$ cat config.mk
export PLATFORM = ihp-sg13g2
export DESIGN_NAME = ddr_burst_arbiter
export DESIGN_NICKNAME = d
export VERILOG_FILES = /design/src/rtl/ddr_burst_arbiter.sv
export SDC_FILE = /design/constraint.sdc
export NUM_CORES = 1
export LEC_CHECK = 0
export ABC_AREA = 1
export BUFFER_PORTS_ARGS = -buffer_cell sg13g2_buf_2
export CAP_MARGIN = 10
export CORE_AREA = 18 18 307 310
export DETAILED_ROUTE_END_ITERATION = 8
export DIE_AREA = 0 0 325 328
export PLACE_DENSITY_LB_ADDON = 0.2
export SETUP_SLACK_MARGIN = 0.15
export SYNTH_ARGS = -nofsm -noshare
export SYNTH_HDL_FRONTEND = slang
export SYNTH_SLANG_ARGS = --single-unit
$ cat constraint.sdc
create_clock -name clk -period 2 [get_ports clk]
set_input_delay 0.1 -clock clk [delete_from_list [all_inputs] [get_ports clk]]
set_output_delay 0.1 -clock clk [all_outputs]
set_load 0.05 [all_outputs]
$ cat src/rtl/ddr_burst_arbiter.sv
// rtl/ddr_burst_arbiter.sv - two-port round-robin arbiter in front of the DDR burst controller
//
// Shares one burst read/write interface between port 0 (icache) and port 1 (dcache).
// Exactly one burst is in flight at a time; the winner's address and length are latched
// into the downstream registers and beat strobes are routed to the granted port only.
//
// Ports:
//   clk, rst                       clock and synchronous active-high reset
//   pN_rd_req / pN_wr_req          client burst requests, held until pN_done
//   pN_len, pN_addr                client burst length (beats) and start address
//   pN_wr_data / pN_wr_data_req    client write beat and its consume strobe
//   pN_rd_data / pN_rd_valid       read beat (broadcast) and per-port valid
//   pN_grant, pN_done              ownership flag and one-cycle completion pulse
//   rd_burst_* / wr_burst_*        downstream burst controller interface
//   len_err                        sticky beat-count mismatch flag
module ddr_burst_arbiter #(
  parameter int DDR_DATA_WIDTH = 128,
  parameter int DDR_ADDR_WIDTH = 28
) (
  input  logic                      clk,
  input  logic                      rst,
  input  logic                      p0_rd_req,
  input  logic                      p0_wr_req,
  input  logic [9:0]                p0_len,
  input  logic [DDR_ADDR_WIDTH-1:0] p0_addr,
  input  logic [DDR_DATA_WIDTH-1:0] p0_wr_data,
  output logic                      p0_wr_data_req,
  output logic [DDR_DATA_WIDTH-1:0] p0_rd_data,
  output logic                      p0_rd_valid,
  output logic                      p0_grant,
  output logic                      p0_done,
  input  logic                      p1_rd_req,
  input  logic                      p1_wr_req,
  input  logic [9:0]                p1_len,
  input  logic [DDR_ADDR_WIDTH-1:0] p1_addr,
  input  logic [DDR_DATA_WIDTH-1:0] p1_wr_data,
  output logic                      p1_wr_data_req,
  output logic [DDR_DATA_WIDTH-1:0] p1_rd_data,
  output logic                      p1_rd_valid,
  output logic                      p1_grant,
  output logic                      p1_done,
  output logic                      rd_burst_req,
  output logic                      wr_burst_req,
  output logic [9:0]                rd_burst_len,
  output logic [9:0]                wr_burst_len,
  output logic [DDR_ADDR_WIDTH-1:0] rd_burst_addr,
  output logic [DDR_ADDR_WIDTH-1:0] wr_burst_addr,
  output logic [DDR_DATA_WIDTH-1:0] wr_burst_data,
  input  logic                      wr_burst_data_req,
  input  logic                      rd_burst_data_valid,
  input  logic [DDR_DATA_WIDTH-1:0] rd_burst_data,
  input  logic                      rd_burst_finish,
  input  logic                      wr_burst_finish,
  output logic                      len_err
);

  typedef enum logic [1:0] {IDLE, RD_BUSY, WR_BUSY, DONE} state_t;

  state_t                    state, state_nx;
  logic                      ptr;     // last-granted port
  logic                      cur;     // port steering the data muxes; 0 out of reset
  logic [1:0]                grant;
  logic [9:0]                beats, beats_nx;
  logic                      cand0, cand1, any_req, win, win_rd;
  logic [9:0]                win_len;
  logic [DDR_ADDR_WIDTH-1:0] win_addr;
  logic                      do_grant, rd_beat, wr_beat, rd_fin, wr_fin;

  assign cand0    = p0_rd_req | p0_wr_req;
  assign cand1    = p1_rd_req | p1_wr_req;
  assign any_req  = cand0 | cand1;
  // On a tie the port that was not granted last wins.
  assign win      = (cand0 & cand1) ? ~ptr : cand1;
  // Read takes precedence when a port asks for both; the write stays pending.
  assign win_rd   = win ? p1_rd_req : p0_rd_req;
  assign win_len  = win ? p1_len : p0_len;
  assign win_addr = win ? p1_addr : p0_addr;

  assign do_grant = (state == IDLE) & any_req;
  assign rd_beat  = (state == RD_BUSY) & rd_burst_data_valid;
  assign wr_beat  = (state == WR_BUSY) & wr_burst_data_req;
  assign rd_fin   = (state == RD_BUSY) & rd_burst_finish;
  assign wr_fin   = (state == WR_BUSY) & wr_burst_finish;

  // Includes a beat arriving together with the finish strobe; saturates at 1023.
  assign beats_nx = ((rd_beat | wr_beat) && beats != 10'h3ff) ? beats + 10'd1 : beats;

  always_ff @(posedge clk) begin
    if (rst) state <= IDLE;
    else     state <= state_nx;
  end

  always_comb begin
    state_nx = state;
    case (state)
      IDLE:    if (any_req) state_nx = (win_len == 10'd0) ? DONE : (win_rd ? RD_BUSY : WR_BUSY);
      RD_BUSY: if (rd_burst_finish) state_nx = DONE;
      WR_BUSY: if (wr_burst_finish) state_nx = DONE;
      DONE:    state_nx = IDLE;
      default: state_nx = IDLE;
    endcase
  end

  always_ff @(posedge clk) begin
    if (rst) begin
      ptr           <= 1'b1;
      cur           <= 1'b0;
      grant         <= 2'b00;
      beats         <= 10'd0;
      rd_burst_req  <= 1'b0;
      wr_burst_req  <= 1'b0;
      rd_burst_len  <= 10'd0;
      wr_burst_len  <= 10'd0;
      rd_burst_addr <= '0;
      wr_burst_addr <= '0;
      len_err       <= 1'b0;
    end else begin
      if (do_grant) begin
        ptr           <= win;
        cur           <= win;
        grant         <= win ? 2'b10 : 2'b01;
        beats         <= 10'd0;
        rd_burst_len  <= win_len;
        wr_burst_len  <= win_len;
        rd_burst_addr <= win_addr;
        wr_burst_addr <= win_addr;
        // Zero-length bursts never reach the controller.
        if (win_len != 10'd0) begin
          rd_burst_req <= win_rd;
          wr_burst_req <= ~win_rd;
        end
      end else begin
        beats <= beats_nx;
      end
      if (rd_fin) rd_burst_req <= 1'b0;
      if (wr_fin) wr_burst_req <= 1'b0;
      if ((rd_fin | wr_fin) && beats_nx != rd_burst_len) len_err <= 1'b1;
      if (state == DONE) grant <= 2'b00;
    end
  end

  assign p0_grant       = grant[0];
  assign p1_grant       = grant[1];
  assign p0_done        = (state == DONE) & grant[0];
  assign p1_done        = (state == DONE) & grant[1];
  assign p0_rd_data     = rd_burst_data;
  assign p1_rd_data     = rd_burst_data;
  assign p0_rd_valid    = rd_beat & ~cur;
  assign p1_rd_valid    = rd_beat & cur;
  assign p0_wr_data_req = wr_beat & ~cur;
  assign p1_wr_data_req = wr_beat & cur;
  assign wr_burst_data  = cur ? p1_wr_data : p0_wr_data;

endmodule
$ cat ihp-sg13g2_excerpts/config.mk
# Some lines of ihp-sg13g2/config.mk
# The design's config.mk overrides what is set with ?=.
export DONT_USE_CELLS += \
sg13g2_lgcp_1 \
sg13g2_sighold \
sg13g2_slgcp_1 \
sg13g2_dfrbp_2
export IO_PLACER_V ?= Metal2
export IO_PLACER_H ?= Metal3
export CORE_MARGIN ?= 17.5
export PLACE_DENSITY ?= 0.65
export MIN_ROUTING_LAYER    ?= Metal2
export MAX_ROUTING_LAYER    ?= Metal5
$ cat ihp-sg13g2_excerpts/tech.lef
# Some lines of ihp-sg13g2/lef/sg13g2_tech.lef
LAYER Metal2
  TYPE ROUTING ;
  DIRECTION VERTICAL ;
  PITCH 0.48 ;
  WIDTH 0.20 ;
END Metal2
LAYER Metal3
  TYPE ROUTING ;
  DIRECTION HORIZONTAL ;
  PITCH 0.42 ;
  WIDTH 0.20 ;
END Metal3
LAYER Metal4
  TYPE ROUTING ;
  DIRECTION VERTICAL ;
  PITCH 0.48 ;
  WIDTH 0.20 ;
END Metal4
LAYER Metal5
  TYPE ROUTING ;
  DIRECTION HORIZONTAL ;
  PITCH 0.42 ;
  WIDTH 0.20 ;
END Metal5
# Some lines of ihp-sg13g2/lef/sg13g2_stdcell.lef
SITE CoreSite
  CLASS CORE ;
  SIZE 0.48 BY 3.78 ;
END CoreSite
$ cat ihp-sg13g2_excerpts/setRC.tcl
# Some lines of ihp-sg13g2/setRC.tcl
# Resistance in kohm and capacitance in pF, per um of wire. Final timing uses extracted values instead.
set_layer_rc -layer Metal2 -resistance 2.53519E-03 -capacitance 1.69121E-04
set_layer_rc -layer Metal3 -resistance 1.54329E-03 -capacitance 1.82832E-04
set_layer_rc -layer Metal4 -resistance 6.31424E-04 -capacitance 1.66454E-04
set_layer_rc -layer Metal5 -resistance 6.84051E-04 -capacitance 8.57431E-05
set_wire_rc -signal -resistance 2.07259E-03 -capacitance 1.73072E-04
set_wire_rc -clock -resistance 2.48603E-03 -capacitance 1.44812E-04
$ cat ihp-sg13g2_excerpts/cells.lib
/* Excerpt of the cell library that the flow read, with its values unchanged. Cells: for some kinds
   of gate, the type with the most instances after synthesis of run 1. It also covers part of the
   worst setup path after synthesis of run 1. Delay tables are given for some arcs of that path, cut
   to the rows and columns near its slews and loads. Everything else is left out. */
/* ihp-sg13g2/lib/sg13g2_stdcell_typ_1p20V_25C.lib */
library (sg13g2_stdcell_typ_1p20V_25C) {
  delay_model : table_lookup;
  capacitive_load_unit (1,pf);
  leakage_power_unit : "1pW";
  time_unit : "1ns";
  voltage_unit : "1V";
  nom_temperature : 25;
  nom_voltage : 1.2;
  operating_conditions (sg13g2_stdcell_typ_1p20V_25C) {
    process : 1;
    temperature : 25;
    voltage : 1.2;
  }
  lu_table_template (TIMING_DELAY_7x7ds1) {
    variable_1 : input_net_transition;
    variable_2 : total_output_net_capacitance;
  }
  cell (sg13g2_a21oi_2) {
    area : 14.5152;
    pin (Y) {
      direction : "output";
      function : "!((A1*A2)+B1)";
      max_capacitance : 0.6;
      timing () {
        related_pin : "A1";
        timing_sense : negative_unate;
        timing_type : combinational;
        cell_fall (TIMING_DELAY_7x7ds1) {
          index_1 ("0.0186, 0.0966");
          index_2 ("0.001, 0.0468");
          values ( \
            "0.0360945, 0.133629", \
            "0.0637239, 0.17566" \
          );
        }
      }
    }
    pin (A1) {
      direction : "input";
      capacitance : 0.00581304;
      rise_capacitance : 0.00575811;
      fall_capacitance : 0.00586796;
    }
    pin (A2) {
      direction : "input";
      capacitance : 0.00608028;
      rise_capacitance : 0.00617136;
      fall_capacitance : 0.0059892;
    }
    pin (B1) {
      direction : "input";
      capacitance : 0.00564011;
      rise_capacitance : 0.00578165;
      fall_capacitance : 0.00549856;
    }
  }
  cell (sg13g2_buf_1) {
    area : 7.2576;
    cell_leakage_power : 110.317;
    pin (X) {
      direction : "output";
      function : "A";
      max_capacitance : 0.3;
    }
    pin (A) {
      direction : "input";
      capacitance : 0.00226339;
      rise_capacitance : 0.00229273;
      fall_capacitance : 0.00223405;
    }
  }
  cell (sg13g2_dfrbpq_1) {
    area : 48.9888;
    cell_leakage_power : 510.516;
    pin (Q) {
      direction : "output";
      function : "IQ";
      max_capacitance : 0.3;
      timing () {
        related_pin : "CLK";
        timing_sense : non_unate;
        timing_type : rising_edge;
        cell_rise (TIMING_DELAY_7x7ds1) {
          index_1 ("0.0186, 0.0966");
          index_2 ("0.001, 0.0234");
          values ( \
            "0.156312, 0.221556", \
            "0.193883, 0.259702" \
          );
        }
      }
    }
    pin (CLK) {
      direction : "input";
      capacitance : 0.00276968;
      rise_capacitance : 0.00296935;
      fall_capacitance : 0.00253673;
    }
    pin (D) {
      direction : "input";
      capacitance : 0.00141962;
      rise_capacitance : 0.00140953;
      fall_capacitance : 0.00142972;
    }
    pin (RESET_B) {
      direction : "input";
      capacitance : 0.00508666;
      rise_capacitance : 0.00509659;
      fall_capacitance : 0.00507838;
    }
    ff (IQ,IQN) {
      clear : "RESET_B'";
      clocked_on : "CLK";
      next_state : "D";
    }
  }
  cell (sg13g2_mux2_1) {
    area : 18.144;
    cell_leakage_power : 246.339;
    pin (X) {
      direction : "output";
      function : "(!S*A0)+(S*A1)";
      max_capacitance : 0.3;
    }
    pin (A0) {
      direction : "input";
      capacitance : 0.00278055;
      rise_capacitance : 0.00282301;
      fall_capacitance : 0.00273808;
    }
    pin (A1) {
      direction : "input";
      capacitance : 0.00288461;
      rise_capacitance : 0.0029269;
      fall_capacitance : 0.00284232;
    }
    pin (S) {
      direction : "input";
      capacitance : 0.00505031;
      rise_capacitance : 0.00509659;
      fall_capacitance : 0.00500403;
    }
  }
  cell (sg13g2_nand2_1) {
    area : 7.2576;
    cell_leakage_power : 81.2456;
    pin (Y) {
      direction : "output";
      function : "!(A*B)";
      max_capacitance : 0.3;
    }
    pin (A) {
      direction : "input";
      capacitance : 0.00288593;
      rise_capacitance : 0.00292764;
      fall_capacitance : 0.00284422;
    }
    pin (B) {
      direction : "input";
      capacitance : 0.00297812;
      rise_capacitance : 0.00309603;
      fall_capacitance : 0.0028602;
    }
  }
  cell (sg13g2_nand2_2) {
    area : 10.8864;
    pin (Y) {
      direction : "output";
      function : "!(A*B)";
      max_capacitance : 0.6;
      timing () {
        related_pin : "B";
        timing_sense : negative_unate;
        timing_type : combinational;
        cell_rise (TIMING_DELAY_7x7ds1) {
          index_1 ("0.0186, 0.0966, 0.174");
          index_2 ("0.001, 0.0468");
          values ( \
            "0.0246127, 0.0903247", \
            "0.0487727, 0.133504", \
            "0.0611994, 0.168046" \
          );
        }
        cell_fall (TIMING_DELAY_7x7ds1) {
          index_1 ("0.0186, 0.0966");
          index_2 ("0.001, 0.0468");
          values ( \
            "0.0335398, 0.133185", \
            "0.0573555, 0.170153" \
          );
        }
      }
    }
    pin (A) {
      direction : "input";
      capacitance : 0.00559162;
      rise_capacitance : 0.00568422;
      fall_capacitance : 0.00549903;
    }
    pin (B) {
      direction : "input";
      capacitance : 0.00571313;
      rise_capacitance : 0.00595231;
      fall_capacitance : 0.00547395;
    }
  }
  cell (sg13g2_nor2_2) {
    area : 10.8864;
    pin (Y) {
      direction : "output";
      function : "!(A+B)";
      max_capacitance : 0.3;
      timing () {
        related_pin : "A";
        timing_sense : negative_unate;
        timing_type : combinational;
        cell_rise (TIMING_DELAY_7x7ds1) {
          index_1 ("0.0186, 0.0966");
          index_2 ("0.001, 0.0234, 0.039");
          values ( \
            "0.0393946, 0.106203, 0.15156", \
            "0.0627281, 0.136898, 0.183051" \
          );
        }
      }
    }
    pin (A) {
      direction : "input";
      capacitance : 0.00580332;
      rise_capacitance : 0.0057576;
      fall_capacitance : 0.00584904;
    }
    pin (B) {
      direction : "input";
      capacitance : 0.00560432;
      rise_capacitance : 0.00575112;
      fall_capacitance : 0.00545751;
    }
  }
  cell (sg13g2_nor2b_2) {
    area : 12.7008;
    pin (Y) {
      direction : "output";
      function : "!(A+!B_N)";
      max_capacitance : 0.6;
      timing () {
        related_pin : "A";
        timing_sense : negative_unate;
        timing_type : combinational;
        cell_rise (TIMING_DELAY_7x7ds1) {
          index_1 ("0.0966, 0.174");
          index_2 ("0.001, 0.0468");
          values ( \
            "0.0513053, 0.202243", \
            "0.0617032, 0.235822" \
          );
        }
      }
    }
    pin (A) {
      direction : "input";
      capacitance : 0.00567165;
      rise_capacitance : 0.00582798;
      fall_capacitance : 0.00551533;
    }
    pin (B_N) {
      direction : "input";
      capacitance : 0.00268047;
      rise_capacitance : 0.00272502;
      fall_capacitance : 0.00263592;
    }
  }
}
-- The excerpt's cells in the synthesized netlist of run 1
- cells by type (cell type ; count ; area (um2)):
    buf_1 ; 325 ; 2358.7
    mux2_1 ; 130 ; 2358.7
    nand2_1 ; 61 ; 442.7
    dfrbpq_1 ; 57 ; 2792.4
    nand2_2 ; 10 ; 108.9
    nor2_2 ; 5 ; 54.4
    nor2b_2 ; 3 ; 38.1
    a21oi_2 ; 2 ; 29.0
    other types (21) ; 208 ; 1829.9
    total ; 801 ; 10012.8

-- Worst setup path after synthesis of run 1, arc by arc
OpenSTA, ideal clock, no wires.
- path type: register -> register
- launch clock arrival: 0.0000 ns
- arcs (cell type ; arc ; edge in and out ; input transition (ns) ; fanout ; output load (pF) ; cell delay (ns) ; output arrival (ns)):
    dfrbpq_1 ; CLK to Q ; rise to rise ; 0.0000 ; 6 ; 0.0210 ; 0.2055 ; 0.2055
    nand3_1 ; B to Y ; rise to fall ; 0.0939 ; 3 ; 0.0112 ; 0.1435 ; 0.3490
    nand2_2 ; B to Y ; fall to rise ; 0.1198 ; 6 ; 0.0183 ; 0.0870 ; 0.4360
    nand3_1 ; A to Y ; rise to fall ; 0.0675 ; 3 ; 0.0134 ; 0.1395 ; 0.5755
    nor2b_2 ; A to Y ; fall to rise ; 0.1371 ; 5 ; 0.0168 ; 0.1130 ; 0.6885
    nand3_1 ; A to Y ; rise to fall ; 0.1031 ; 4 ; 0.0170 ; 0.1775 ; 0.8660
    nand2_2 ; A to Y ; fall to rise ; 0.1676 ; 2 ; 0.0087 ; 0.0661 ; 0.9321
    nor2_2 ; B to Y ; rise to fall ; 0.0541 ; 1 ; 0.0058 ; 0.0364 ; 0.9685
    nor2_2 ; A to Y ; fall to rise ; 0.0330 ; 1 ; 0.0060 ; 0.0588 ; 1.0273
    nand2_2 ; B to Y ; rise to fall ; 0.0496 ; 1 ; 0.0055 ; 0.0532 ; 1.0806
    nor2_2 ; B to Y ; fall to rise ; 0.0386 ; 1 ; 0.0060 ; 0.0522 ; 1.1327
    nand2_2 ; B to Y ; rise to fall ; 0.0460 ; 1 ; 0.0055 ; 0.0522 ; 1.1849
    nand2_2 ; A to Y ; fall to rise ; 0.0338 ; 1 ; 0.0058 ; 0.0314 ; 1.2163
    a21oi_2 ; A1 to Y ; rise to fall ; 0.0317 ; 1 ; 0.0014 ; 0.0417 ; 1.2580
- arrival time: 1.2580 ns
- data required time: 1.8745 ns
- setup slack: 0.6165 ns

==> metrics, run 1 <==
status=complete, but fails checks; failing checks=max-fanout violations; gr usage total=7.107%; DRC Markers=0; # diodes=0; tap cells=0; RePlAce Congestion=0.6508; First-pass DRT Iterations=4; switching share of power=around 44%; Pwr per Cell Area=577.9 nW/um^2; fillers=6232; reg-to-reg slack, setup=0.36 ns; Clock Path Buffers=2; initial core utilization=between 10% and 20%; Die Ht=328 um; CTS root buffer=buf_16; RSZ-0062 raised after global routing=no; largest family of logic cells by synthesized area=buffers and inverters; cell count after placement=1142; Die X=around 330 um; postcts setup bufs=0; commonest non-fill, non-tap cell in the layout=buf_2; Detailed Place HPWL=55.78 mm; core area=83970 um^2; hold buffers post-CTS=0; Final Instance Area=14440 um^2; Finished Layout Cells=1166; crit start category=flop; total area of multi-input combinational cells=between 4000 and 5000 um^2; synth top area cells=dfrbpq_1, buf_1, mux2_1; Final Critical Period=1.640 ns; Clk Latency, worst-skew pair=0.22 ns; Setup CP Type=reg2reg; reg-to-reg endpoint=len_err; max-slew violations=0; Psw=3.701 mW; Arr. time, crit path=1.73 ns; Metal2 Use GR=13.97%; Critical Path RT=2.09 ns; CTS buffer count=17; R2R Path Start=state[1]; type of the most critical hold path=in2reg; Metal4 Use GR=0.2211%; Slew headroom=a little under nine tenths; Synth Instances=801; CP max stage delay=0.23 ns; area fraction in and, or, nand and nor cells after synthesis=14.26%; leading area contributor after synthesis=dfrbpq_1; top-area cell type share of the netlist area=27.89%; antenna-violating nets left=0; Fmax=about 0.6 GHz; FF+latch area=2792 um^2; Compound-Gate Fraction of Synth Area=8.454%; Cell Chain, Critical Path=nand3_1 -> nand2_2 -> nand3_1 -> nor2b_2 -> nand3_1 -> nand2_2 -> nor2_2 -> nor2_2 -> nand2_2 -> nor2_2 -> nand2_2 -> nand2_2 -> a21oi_2; wire per inst=51.73 um; Hold Path Sink=wr_burst_addr[14]; CTS tree=built; Metal3 Usage GRT=13.86%; htree depth=4; Gate power share=54.0%; Worst Hold Slack=0.06345 ns; Power Internal=between 4 and 5 mW; vias in the first global route=7049; Clock Sink Count=57; largest net degree at the start of global routing=17; row count=77; commonest non-fill, non-tap cells in the layout=buf_2, mux2_1, nand2_1; max-fanout violation count=1; Flop pwr share=25.3%; first-pass GRT wire length=roughly 76 mm; post-synthesis cell area=10010 um^2; Die ar.=106600 um^2; crit end category=flop; Synth Warn #=1; MaxCap Viol Count=0; Peak VDD IR=roughly 3700 uV; fin crit share=81.98%; Clock transition at path regs=0.02 ns; final WL=60.32 mm; grt total ovfl=0; Worst path most repeated cell=nand2_2; post-route setup TNS=0 ns; via count=6270; initial antenna violation count=0; clock skew=between 0.008 and 0.009 ns; DR iter-0 viols=~270; mux contribution to synthesized area=23.56%; NumNets Final=1631; most used routing layer=Metal2; Area Growth Syn to Fin=44.16%; Yosys cell types=29; worst hold path depth=2; Slew @ Worst Pin=0.3566 ns; Clk network pwr share=20.7%; final-report setup violation count=0; post-synthesis sequential area ratio=27.89%; final hold violation count=0; Via density=5.377; XOR/XNOR Fraction of Synth Area=0.4349%; Hold Startpoint=rst; CP max stage cell=dfrbpq_1; # port buffers=556; # IOs=941; layout cell share with drive strength beyond 1=51.80%; Worst Reg2Reg Path Length in Cells=13; Leak Pwr=4410 nW; post_cts resized=0; CP Max Fanout=6; Placed Area=13630 um^2; syn avg cell area=around 13 um^2; post-synthesis sequential element count=between 50 and 60
## synth_stat cells (all sizes together)
cell and n:
xor2 2, nand4 2, nand2 71, or2 2
nor4 1, and2 1, a22oi 22, nor2 41
buf 326, nor3 10, nand3b 1, a221oi 8
nor2b 20, inv 30, a21oi 32, dfrbpq 57
o21ai 21, nand2b 7, nand3 15, xnor2 1
mux2 130, tiehi 1
## power by group through the flow
stage	logic (mW)	clock network [mW]	registers, mW
finish	4.51	1.73	2.11
global route	4.82	1.81	2.15
CTS	4.61	1.76	2.12
detailed placement	4.60	0	2.13
global placement	4.61	0	2.13
floorplan	3.14	0	2.35
## per-stage QoR
stage          utilization, %  power (mW)  setup WS [ns]
2_1_floorplan               -       5.498         0.6165
3_3_place_gp            16.23       6.732         0.4042
3_5_place_dp            16.23       6.727         0.3595
4_1_cts                 17.19       8.485         0.3002
5_1_grt                 17.19       8.780         0.1966
6_report                17.19       8.343         0.3604
## critical path: cells and delay by family (launching register included)
| kind | cells | cell delay (ns) |
|---|---|---|
| AND/OR/NAND/NOR | 12 | 1.23 |
| flip-flops | 1 | 0.23 |
| AO/OA/AOI/OAI | 1 | 0.04 |
## cell families after synthesis
family | count (synthesis)
AND/OR/NAND/NOR | 171
XOR/XNOR | 3
other | 1
AO/OA/AOI/OAI | 83
buffers and inverters | 356
multiplexers | 130
flip-flops | 57
## registers in the layout, summed over array words and instances (netlist names), 2 cells and up
| register | count |
|---|---|
| state | 2 |
| grant | 2 |
| wr_burst_len | 10 |
| beats | 10 |
| wr_burst_addr | 28 |
## cell type report
| type | instances | area share, % |
|---|---|---|
| tie cells | 57 | 2.866 |
| clock buffers | 17 | 5.342 |
| multi-input cells | 387 | 32.40 |
| flip-flops and latches | 57 | 19.34 |
| repair buffers | 611 | 38.61 |
| clock inverters | 7 | 0.2640 |
| inverters | 30 | 1.169 |
## how the worst max path moves through the flow
stage	startpoint	to	cells past startpoint
after floorplan	state[1]	len_err	13
after global placement	state[1]	len_err	13
after detailed placement	state[1]	len_err	13
after CTS	cur	wr_burst_data[40]	4
after global routing	ptr	wr_burst_req	11
final	state[1]	len_err	13
## metal layers
layer | wire [um] | vias to the layer above
Metal4 | 581 | 20
Metal2 | 26540 | 3091
Metal5 | 648 | -
Metal1 | - | 3066
Metal3 | 32550 | 93
Power figures use the tool's default switching activity.
==> run 2, diff against run 1 <==
CORE_AREA = 18 18 304 307   (was 18 18 307 310)
DIE_AREA = 0 0 322 325   (was 0 0 325 328)
clock period = 1.36 ns   (was 2 ns; I/O delays follow)
==> run 2 against run 1 <==
  * The run ends with max-fanout violations, negative setup slack unresolved
  * Via count up 6.3%
  * Maximum frequency is 16% higher
  * First-iteration DRC count grew 19%
  * Global-route usage increased by 0.53 points
  * Combinational power grew 83%
  * Sequential cell count stayed put
  * Clock power up 45%
  * Register-to-register slack worse by 0.41 ns
  * Utilization rose by 3.4 points
  * Non-clock buffer count is 100 higher
  * Sequential power up 45%
  * Critical endpoint is now wr_burst_len[4]
  * Largest cell class unchanged
  * Highest routed layer unchanged
==> metrics, run 2 (synthesis results as in run 1) <==
reg-to-reg slack, setup=-0.05 ns (was 0.36 ns); fillers=6002 (was 6232); Most flops, register=wr_burst_addr (unchanged); WP depth=14 (was 13); Worst path most repeated cell=buf_1 (was nand2_2); CTS tree=built (unchanged); reg-to-reg endpoint=wr_burst_len[4] (was len_err); max-fanout violation count=1 (unchanged); # port buffers=556 (unchanged); Via density=5.265 (was 5.377); CP max stage cell=dfrbpq_2 (was dfrbpq_1); type of the most critical hold path=in2reg (unchanged); NumNets Final=1731 (was 1631); clock skew=0.006402 ns (was 0.008759 ns); Setup WS pre-CTS=-0.1074 ns (was 0.3595 ns); Final Critical Period=1.410 ns (was 1.640 ns); wire per inst=50.65 um (was 51.73 um); Pwr per Cell Area=818.6 nW/um^2 (was 577.9 nW/um^2); R2R Path Start=ptr (was state[1]); Finished Layout Cells=1266 (was 1166); worst hold path depth=3 (was 2); DRT Metal2 WL=28.52 mm (was 26.54 mm); # diodes=0 (unchanged); first-pass GRT wire length=80.41 mm (was 75.77 mm); Final Instance Area=16890 um^2 (was 14440 um^2); largest net degree at the start of global routing=17 (unchanged); fin crit share=103.7% (was 81.98%); layout cell share with drive strength beyond 1=57.11% (was 51.80%); commonest non-fill, non-tap cells in the layout=buf_2, buf_1, mux2_1 (was buf_2, mux2_1, nand2_1); biggest regs=wr_burst_addr: 28 flops, beats: 10 flops, wr_burst_len: 10 flops (unchanged); Clock Path Buffers=2 (unchanged); DR iter-0 viols=324 (was 272); row count=76 (was 77); Die X=322 um (was 325 um); crit end category=flop (unchanged); Slew headroom=90.15% (was 85.78%); Leak Pwr=4183 nW (was 4410 nW); htree depth=4 (unchanged); max reg flops=28 (unchanged); Hold Startpoint=p1_addr[24] (was rst); Critical path buffers and inverters=10 (was 0); Die Ht=325 um (was 328 um); Setup CP Type=reg2reg (unchanged); Detailed Place HPWL=59.03 mm (was 55.78 mm); RSZ-0062 raised after global routing=yes (was no); core area=82050 um^2 (was 83970 um^2); Die ar.=104700 um^2 (was 106600 um^2); DRC Markers=0 (unchanged); CP Max Fanout=8 (was 6); status=complete, but fails checks (unchanged); MaxCap Viol Count=0 (unchanged); Clk Latency, worst-skew pair=0.22 ns (about the same); CTS root buffer=buf_16 (unchanged); max-slew violations=0 (unchanged); failing checks=max-fanout violations, negative setup slack (was max-fanout violations); via count=6665 (was 6270); Fmax=0.7091 GHz (was 0.6099 GHz); Worst Reg2Reg Path Length in Cells=14 (was 13); Critical Path RT=1.45 ns (was 2.09 ns); commonest non-fill, non-tap cell in the layout=buf_2 (unchanged); final-report setup violation count=2 (was 0); antenna-violating nets left=0 (unchanged); CTS buffer count=17 (unchanged); Slew @ Worst Pin=0.2469 ns (was 0.3566 ns); Area Growth Syn to Fin=68.71% (was 44.16%); CP max stage delay=0.19 ns (was 0.23 ns); crit start category=flop (unchanged); final worst slack=-0.05031 ns (was 0.3604 ns); initial antenna violation count=0 (unchanged); RePlAce Congestion=0.6054 (was 0.6508); final hold violation count=0 (unchanged); # IOs=941 (unchanged); tap cells=0 (unchanged); vias in the first global route=7542 (was 7049); First-pass DRT Iterations=4 (unchanged); Clock transition at path regs=0.02 ns (about the same); Placed Area=14370 um^2 (was 13630 um^2); Worst path top cell family by delay=buffers and inverters (was simple AND/OR/NAND/NOR gates); Power, Total=13.83 mW (was 8.343 mW); Cell Chain, Critical Path=o21ai_1 -> nand2_2 -> buf_8 -> o21ai_1 -> buf_1 -> buf_1 -> buf_1 -> buf_1 -> buf_1 -> buf_1 -> buf_1 -> buf_1 -> buf_2 -> o21ai_1 (was nand3_1 -> nand2_2 -> nand3_1 -> nor2b_2 -> nand3_1 -> nand2_2 -> nor2_2 -> nor2_2 -> nand2_2 -> nor2_2 -> nand2_2 -> nand2_2 -> a21oi_2); DR WL Metal4=825 um (was 581 um); final WL=64.12 mm (was 60.32 mm); initial core utilization=12.20% (was 11.93%); Peak VDD IR=11000 uV (was 3688 uV); Clock Sink Count=57 (unchanged); grt total ovfl=0 (unchanged); cell count after placement=1198 (was 1142); Worst Hold Slack=0.03237 ns (was 0.06345 ns); gr usage total=7.642% (was 7.107%); Arr. time, crit path=1.50 ns (was 1.73 ns); Hold Path Sink=wr_burst_addr[24] (was wr_burst_addr[14]); WL Metal3=34.25 mm (was 32.55 mm)
run 2: cell types whose count changed in the layout (fill, tap and decap cells not counted), sizes merged:
| cell | delta |
|---|---|
| dlygate4sd3 | +5 |
| buf | +95 |
run 2: timing repair:
| item | 4_1_cts | 5_1_grt |
|---|---|---|
| pin swaps | 21 | 14 |
| setup endpoints to repair | 143 | 121 |
| resized for setup | 115 | 120 |
| hold endpoints to repair | 5 | 0 |
| gates cloned | 0 | 0 |
| setup buffers | 26 | 13 |
| hold buffers | 5 | 0 |
run 2: how the worst max path moves through the flow:
stage,startpoint,end
2_1_floorplan,state[0],len_err
3_3_place_gp,state[0],len_err
3_5_place_dp,beats[2],len_err
4_1_cts,beats[2],len_err
5_1_grt,state[0],len_err
6_report,ptr,wr_burst_len[4]
run 2: per-stage QoR:
step           setup TNS [ns]  utilization, %
3_3_place_gp          -0.1821           17.52
3_5_place_dp          -0.3345           17.52
2_1_floorplan       -0.007800               -
6_report             -0.09827           20.59
4_1_cts              -0.02991           19.50
5_1_grt               -0.5504           20.59
run 2: report_power, final:
group | internal, mW | switching [mW]
sequential | 2.79 | 0.267
combinational | 3.43 | 4.83
clock | 1.81 | 0.691
total | 8.03 | 5.79
run 2: per-layer routing:
metal	vias to the layer above	track usage (%)	share of wire [%]
Metal1	3286	-	-
Metal3	121	14.84	53
Metal2	3243	15.18	44
Metal5	-	0.2266	0.82
Metal4	15	0.2448	1.3
run 2: worst register-to-register path, delay by kind of cell (launching register included):
kind,cells,stage delay (ns)
AO/OA/AOI/OAI,3,0.25
flip-flops,1,0.19
AND/OR/NAND/NOR,1,0.11
buffers and inverters,10,0.77
run 2: final cells by class:
class,instances,area [um^2],area share [%]
Timing Repair Buffer,711,7835,46.38
Multi-Input combinational cell,387,4859,28.76
Sequential cell,57,2801,16.58
Clock buffer,17,771.1,4.564
Tie cell,57,413.7,2.449
Inverter,30,176.0,1.042
Clock inverter,7,38.10,0.2255
==> run 3, diff against run 2 <==
ABC_AREA = not set   (was 1)
BUFFER_PORTS_ARGS = not set   (was -buffer_cell sg13g2_buf_2)
CORE_AREA = 18 18 305 308   (was 18 18 304 307)
DIE_AREA = 0 0 323 326   (was 0 0 322 325)
DONT_BUFFER_PORTS = 1   (was not set)
==> run 3 against run 2 <==
  * The run still ends with max-fanout violations, negative setup slack unresolved
  * Worst setup slack improved by 0.0072 ns
  * Worst hold slack lost 0.0042 ns
  * Non-clock buffer count down 414
  * Count of clock-buffer cells in the layout grew 8
  * Sequential cell count unchanged
  * Clock power rose by 5%
  * Total power down 28%
  * Combinational power is 43% lower
  * Global-route usage shrank 0.30 points
  * Cell count is 30% lower
  * Area after synthesis up 9.0%
  * Critical path type unchanged
  * Largest cell class unchanged
  * Largest power group unchanged
==> metrics, run 3 <==
Via density=6.239 (was 5.265); Area Growth Syn to Fin=43.17% (was 68.71%); CP Max Fanout=6 (was 8); fin crit share=103.2% (was 103.7%); Yosys cell types=31 (was 29); highest metal used=Metal5 (unchanged); CTS tree=built (unchanged); synth top area cells=mux2_1, dfrbpq_1, buf_1 (was dfrbpq_1, buf_1, mux2_1); Finished Layout Cells=892 (was 1266); grt total ovfl=0 (unchanged); count leader, synth=buf_1 (unchanged); Peak VDD IR=6195 uV (was 11000 uV); # port buffers=0 (was 556); post-synthesis sequential area ratio=25.59% (was 27.89%); commonest non-fill, non-tap cell in the layout=buf_8 (was buf_2); final worst slack=-0.04309 ns (was -0.05031 ns); antenna-violating nets left=0 (unchanged); DRT Metal2 WL=29.14 mm (was 28.52 mm); status=complete, but fails checks (unchanged); htree depth=4 (unchanged); failing checks=max-fanout violations, negative setup slack (unchanged); post-synthesis sequential element count=57 (unchanged); # diodes=0 (unchanged); Top FF cell, synth=dfrbpq_1 (unchanged); Arr. time, crit path=1.49 ns (was 1.50 ns); vias in the first global route=6152 (was 7542); largest net degree at the start of global routing=50 (was 17); Leak Pwr=4339 nW (was 4183 nW); Die Ht=326 um (was 325 um); clock skew=0.007493 ns (was 0.006402 ns); Die ar.=105300 um^2 (was 104700 um^2); Final Critical Period=1.403 ns (was 1.410 ns); final WL=62.53 mm (was 64.12 mm); Clock Path Buffers=2 (unchanged); gr usage total=7.338% (was 7.642%); row count=76 (unchanged); tap cells=0 (unchanged); Slew headroom=79.37% (was 90.15%); Die X=323 um (was 322 um); RSZ-0062 raised after global routing=yes (unchanged); Critical Path RT=1.44 ns (was 1.45 ns); Most flops, register=wr_burst_addr (unchanged); crit end category=flop (unchanged); via count=5565 (was 6665); Clk Latency, worst-skew pair=0.22 ns (about the same); cell count after placement=828 (was 1198); # IOs=941 (unchanged); biggest regs=wr_burst_addr: 28 flops, beats: 10 flops, wr_burst_len: 10 flops (unchanged); crit start category=flop (unchanged); syn avg cell area=12.87 um^2 (was 12.50 um^2); type of the most critical hold path=in2reg (unchanged); first-pass GRT wire length=76.27 mm (was 80.41 mm); Clock transition at path regs=0.02 ns (about the same); initial antenna violation count=0 (unchanged); RePlAce Congestion=0.5871 (was 0.6054); Clock Sink Count=57 (unchanged); NumNets Final=1349 (was 1731); Fmax=0.7127 GHz (was 0.7091 GHz); Detailed Place HPWL=56.04 mm (was 59.03 mm); CTS buffer count=17 (unchanged); final-report setup violation count=1 (was 2); top-area cell type share of the netlist area=28.10% (was 27.89%); wire per inst=70.10 um (was 50.65 um); post-synthesis cell area=10910 um^2 (was 10010 um^2); DR WL Metal4=1.268 mm (was 825 um); leading area contributor after synthesis=mux2_1 (was dfrbpq_1); max reg flops=28 (unchanged); core area=82320 um^2 (was 82050 um^2); WL Metal3=31.08 mm (was 34.25 mm); top post-synthesis cells by count=buf_1, mux2_1, nor2_1, dfrbpq_1, nor3_1 (was buf_1, mux2_1, nand2_1, dfrbpq_1, nor2_1); DRC Markers=0 (unchanged); Synth Instances=848 (was 801); fillers=5815 (was 6002); max-slew violations=0 (unchanged); MaxCap Viol Count=0 (unchanged); Synth Warn #=1 (unchanged); commonest non-fill, non-tap cells in the layout=buf_8, buf_1, mux2_1 (was buf_2, buf_1, mux2_1); Power, Total=9.985 mW (was 13.83 mW); First-pass DRT Iterations=4 (unchanged); layout cell share with drive strength beyond 1=32.96% (was 57.11%); initial core utilization=13.25% (was 12.20%); final hold violation count=0 (unchanged); max-fanout violation count=2 (was 1); CTS root buffer=buf_16 (unchanged); Setup CP Type=reg2reg (unchanged); Slew @ Worst Pin=0.5173 ns (was 0.2469 ns); Pwr per Cell Area=639.2 nW/um^2 (was 818.6 nW/um^2); DR iter-0 viols=288 (was 324)
## run 3: cell types whose count changed in the layout (fill, tap and decap cells not counted), moves of 21 or more
| cell | delta |
|---|---|
| nand2_1 | -46 |
| buf_2 | -473 |
| buf_16 | +21 |
| buf_8 | +92 |
| nor2_1 | +69 |
| nor3_1 | +34 |
| mux2_2 | +26 |
| buf_4 | -57 |
## run 3: path summary, 6_finish.rpt
kind / startpoint / slack, ns / depth (start not counted) / to
worst max-delay path: state[0] / -0.04 / 8 / len_err
worst min-delay path: rst / 0.03 / 2 / cur
worst max register to register: state[0] / -0.04 / 8 / len_err
worst min register to register: wr_burst_addr[11] / 0.31 / 2 / wr_burst_addr[11]
## run 3: timing repair
| item | 4_1_cts | 5_1_grt |
|---|---|---|
| pin swaps | 1 | 3 |
| setup endpoints to repair | 114 | 131 |
| setup buffers | 16 | 13 |
| gates cloned | 0 | 0 |
| endpoints found under the hold margin | 45 | 44 |
| gates resized for setup | 159 | 50 |
## run 3: area by class of cell
| class | count | area (um^2) | area share, % |
|---|---|---|---|
| Tie cell | 57 | 413.7 | 2.648 |
| Clock inverter | 7 | 38.10 | 0.2439 |
| Clock buffer | 25 | 829.2 | 5.308 |
| Sequential cell | 57 | 2798 | 17.91 |
| Timing Repair Buffer | 297 | 5833 | 37.34 |
| Multi-Input combinational cell | 437 | 5645 | 36.13 |
| Inverter | 12 | 65.32 | 0.4181 |
## run 3: per-stage QoR
stage | hold slack [ns] | util [%] | TNS (ns) | cell area, um^2 | worst slack [ns]
5_1_grt | 0.02184 | 18.98 | -0.1889 | 15620 | -0.1540
4_1_cts | -0.08853 | 18.35 | -0.05774 | 15110 | -0.05774
6_report | 0.02813 | 18.98 | -0.04309 | 15620 | -0.04309
3_3_place_gp | 0.1363 | 15.58 | -0.04174 | 12820 | -0.04174
3_5_place_dp | 0.1363 | 15.58 | -0.05322 | 12820 | -0.05322
2_1_floorplan | 0.1738 | - | -0.009161 | 11320 | -0.009161
## run 3: worst max-delay path, cell delays in order, from the launching register on
cell	delay [ns]
dfrbpq_2	0.18
nand3b_1	0.18
a221oi_1	0.21
buf_2	0.15
nand3_1	0.09
mux2_1	0.15
a21oi_2	0.07
and4_1	0.16
a221oi_1	0.07
## run 3: cells by family after synthesis
group	share of synthesized area, %
buffers and inverters	24.04
and+or+nand+nor	16.48
muxes	28.10
DFF	25.59
AOI/OAI and AO/OA	4.521
xor gates and xnor gates	1.197
other	0.06651
## run 3: metal layers
layer | global-route usage (%) | vias to the layer above
Metal1 | - | 2620
Metal4 | 0.4226 | 15
Metal3 | 13.13 | 134
Metal5 | 0.4395 | -
Metal2 | 15.50 | 2796
## run 3: report_power, final
part | switching, mW | internal (mW) | total [mW]
registers | 0.122 | 2.56 | 2.69
logic | 2.67 | 2.01 | 4.67
clock network | 0.741 | 1.88 | 2.63
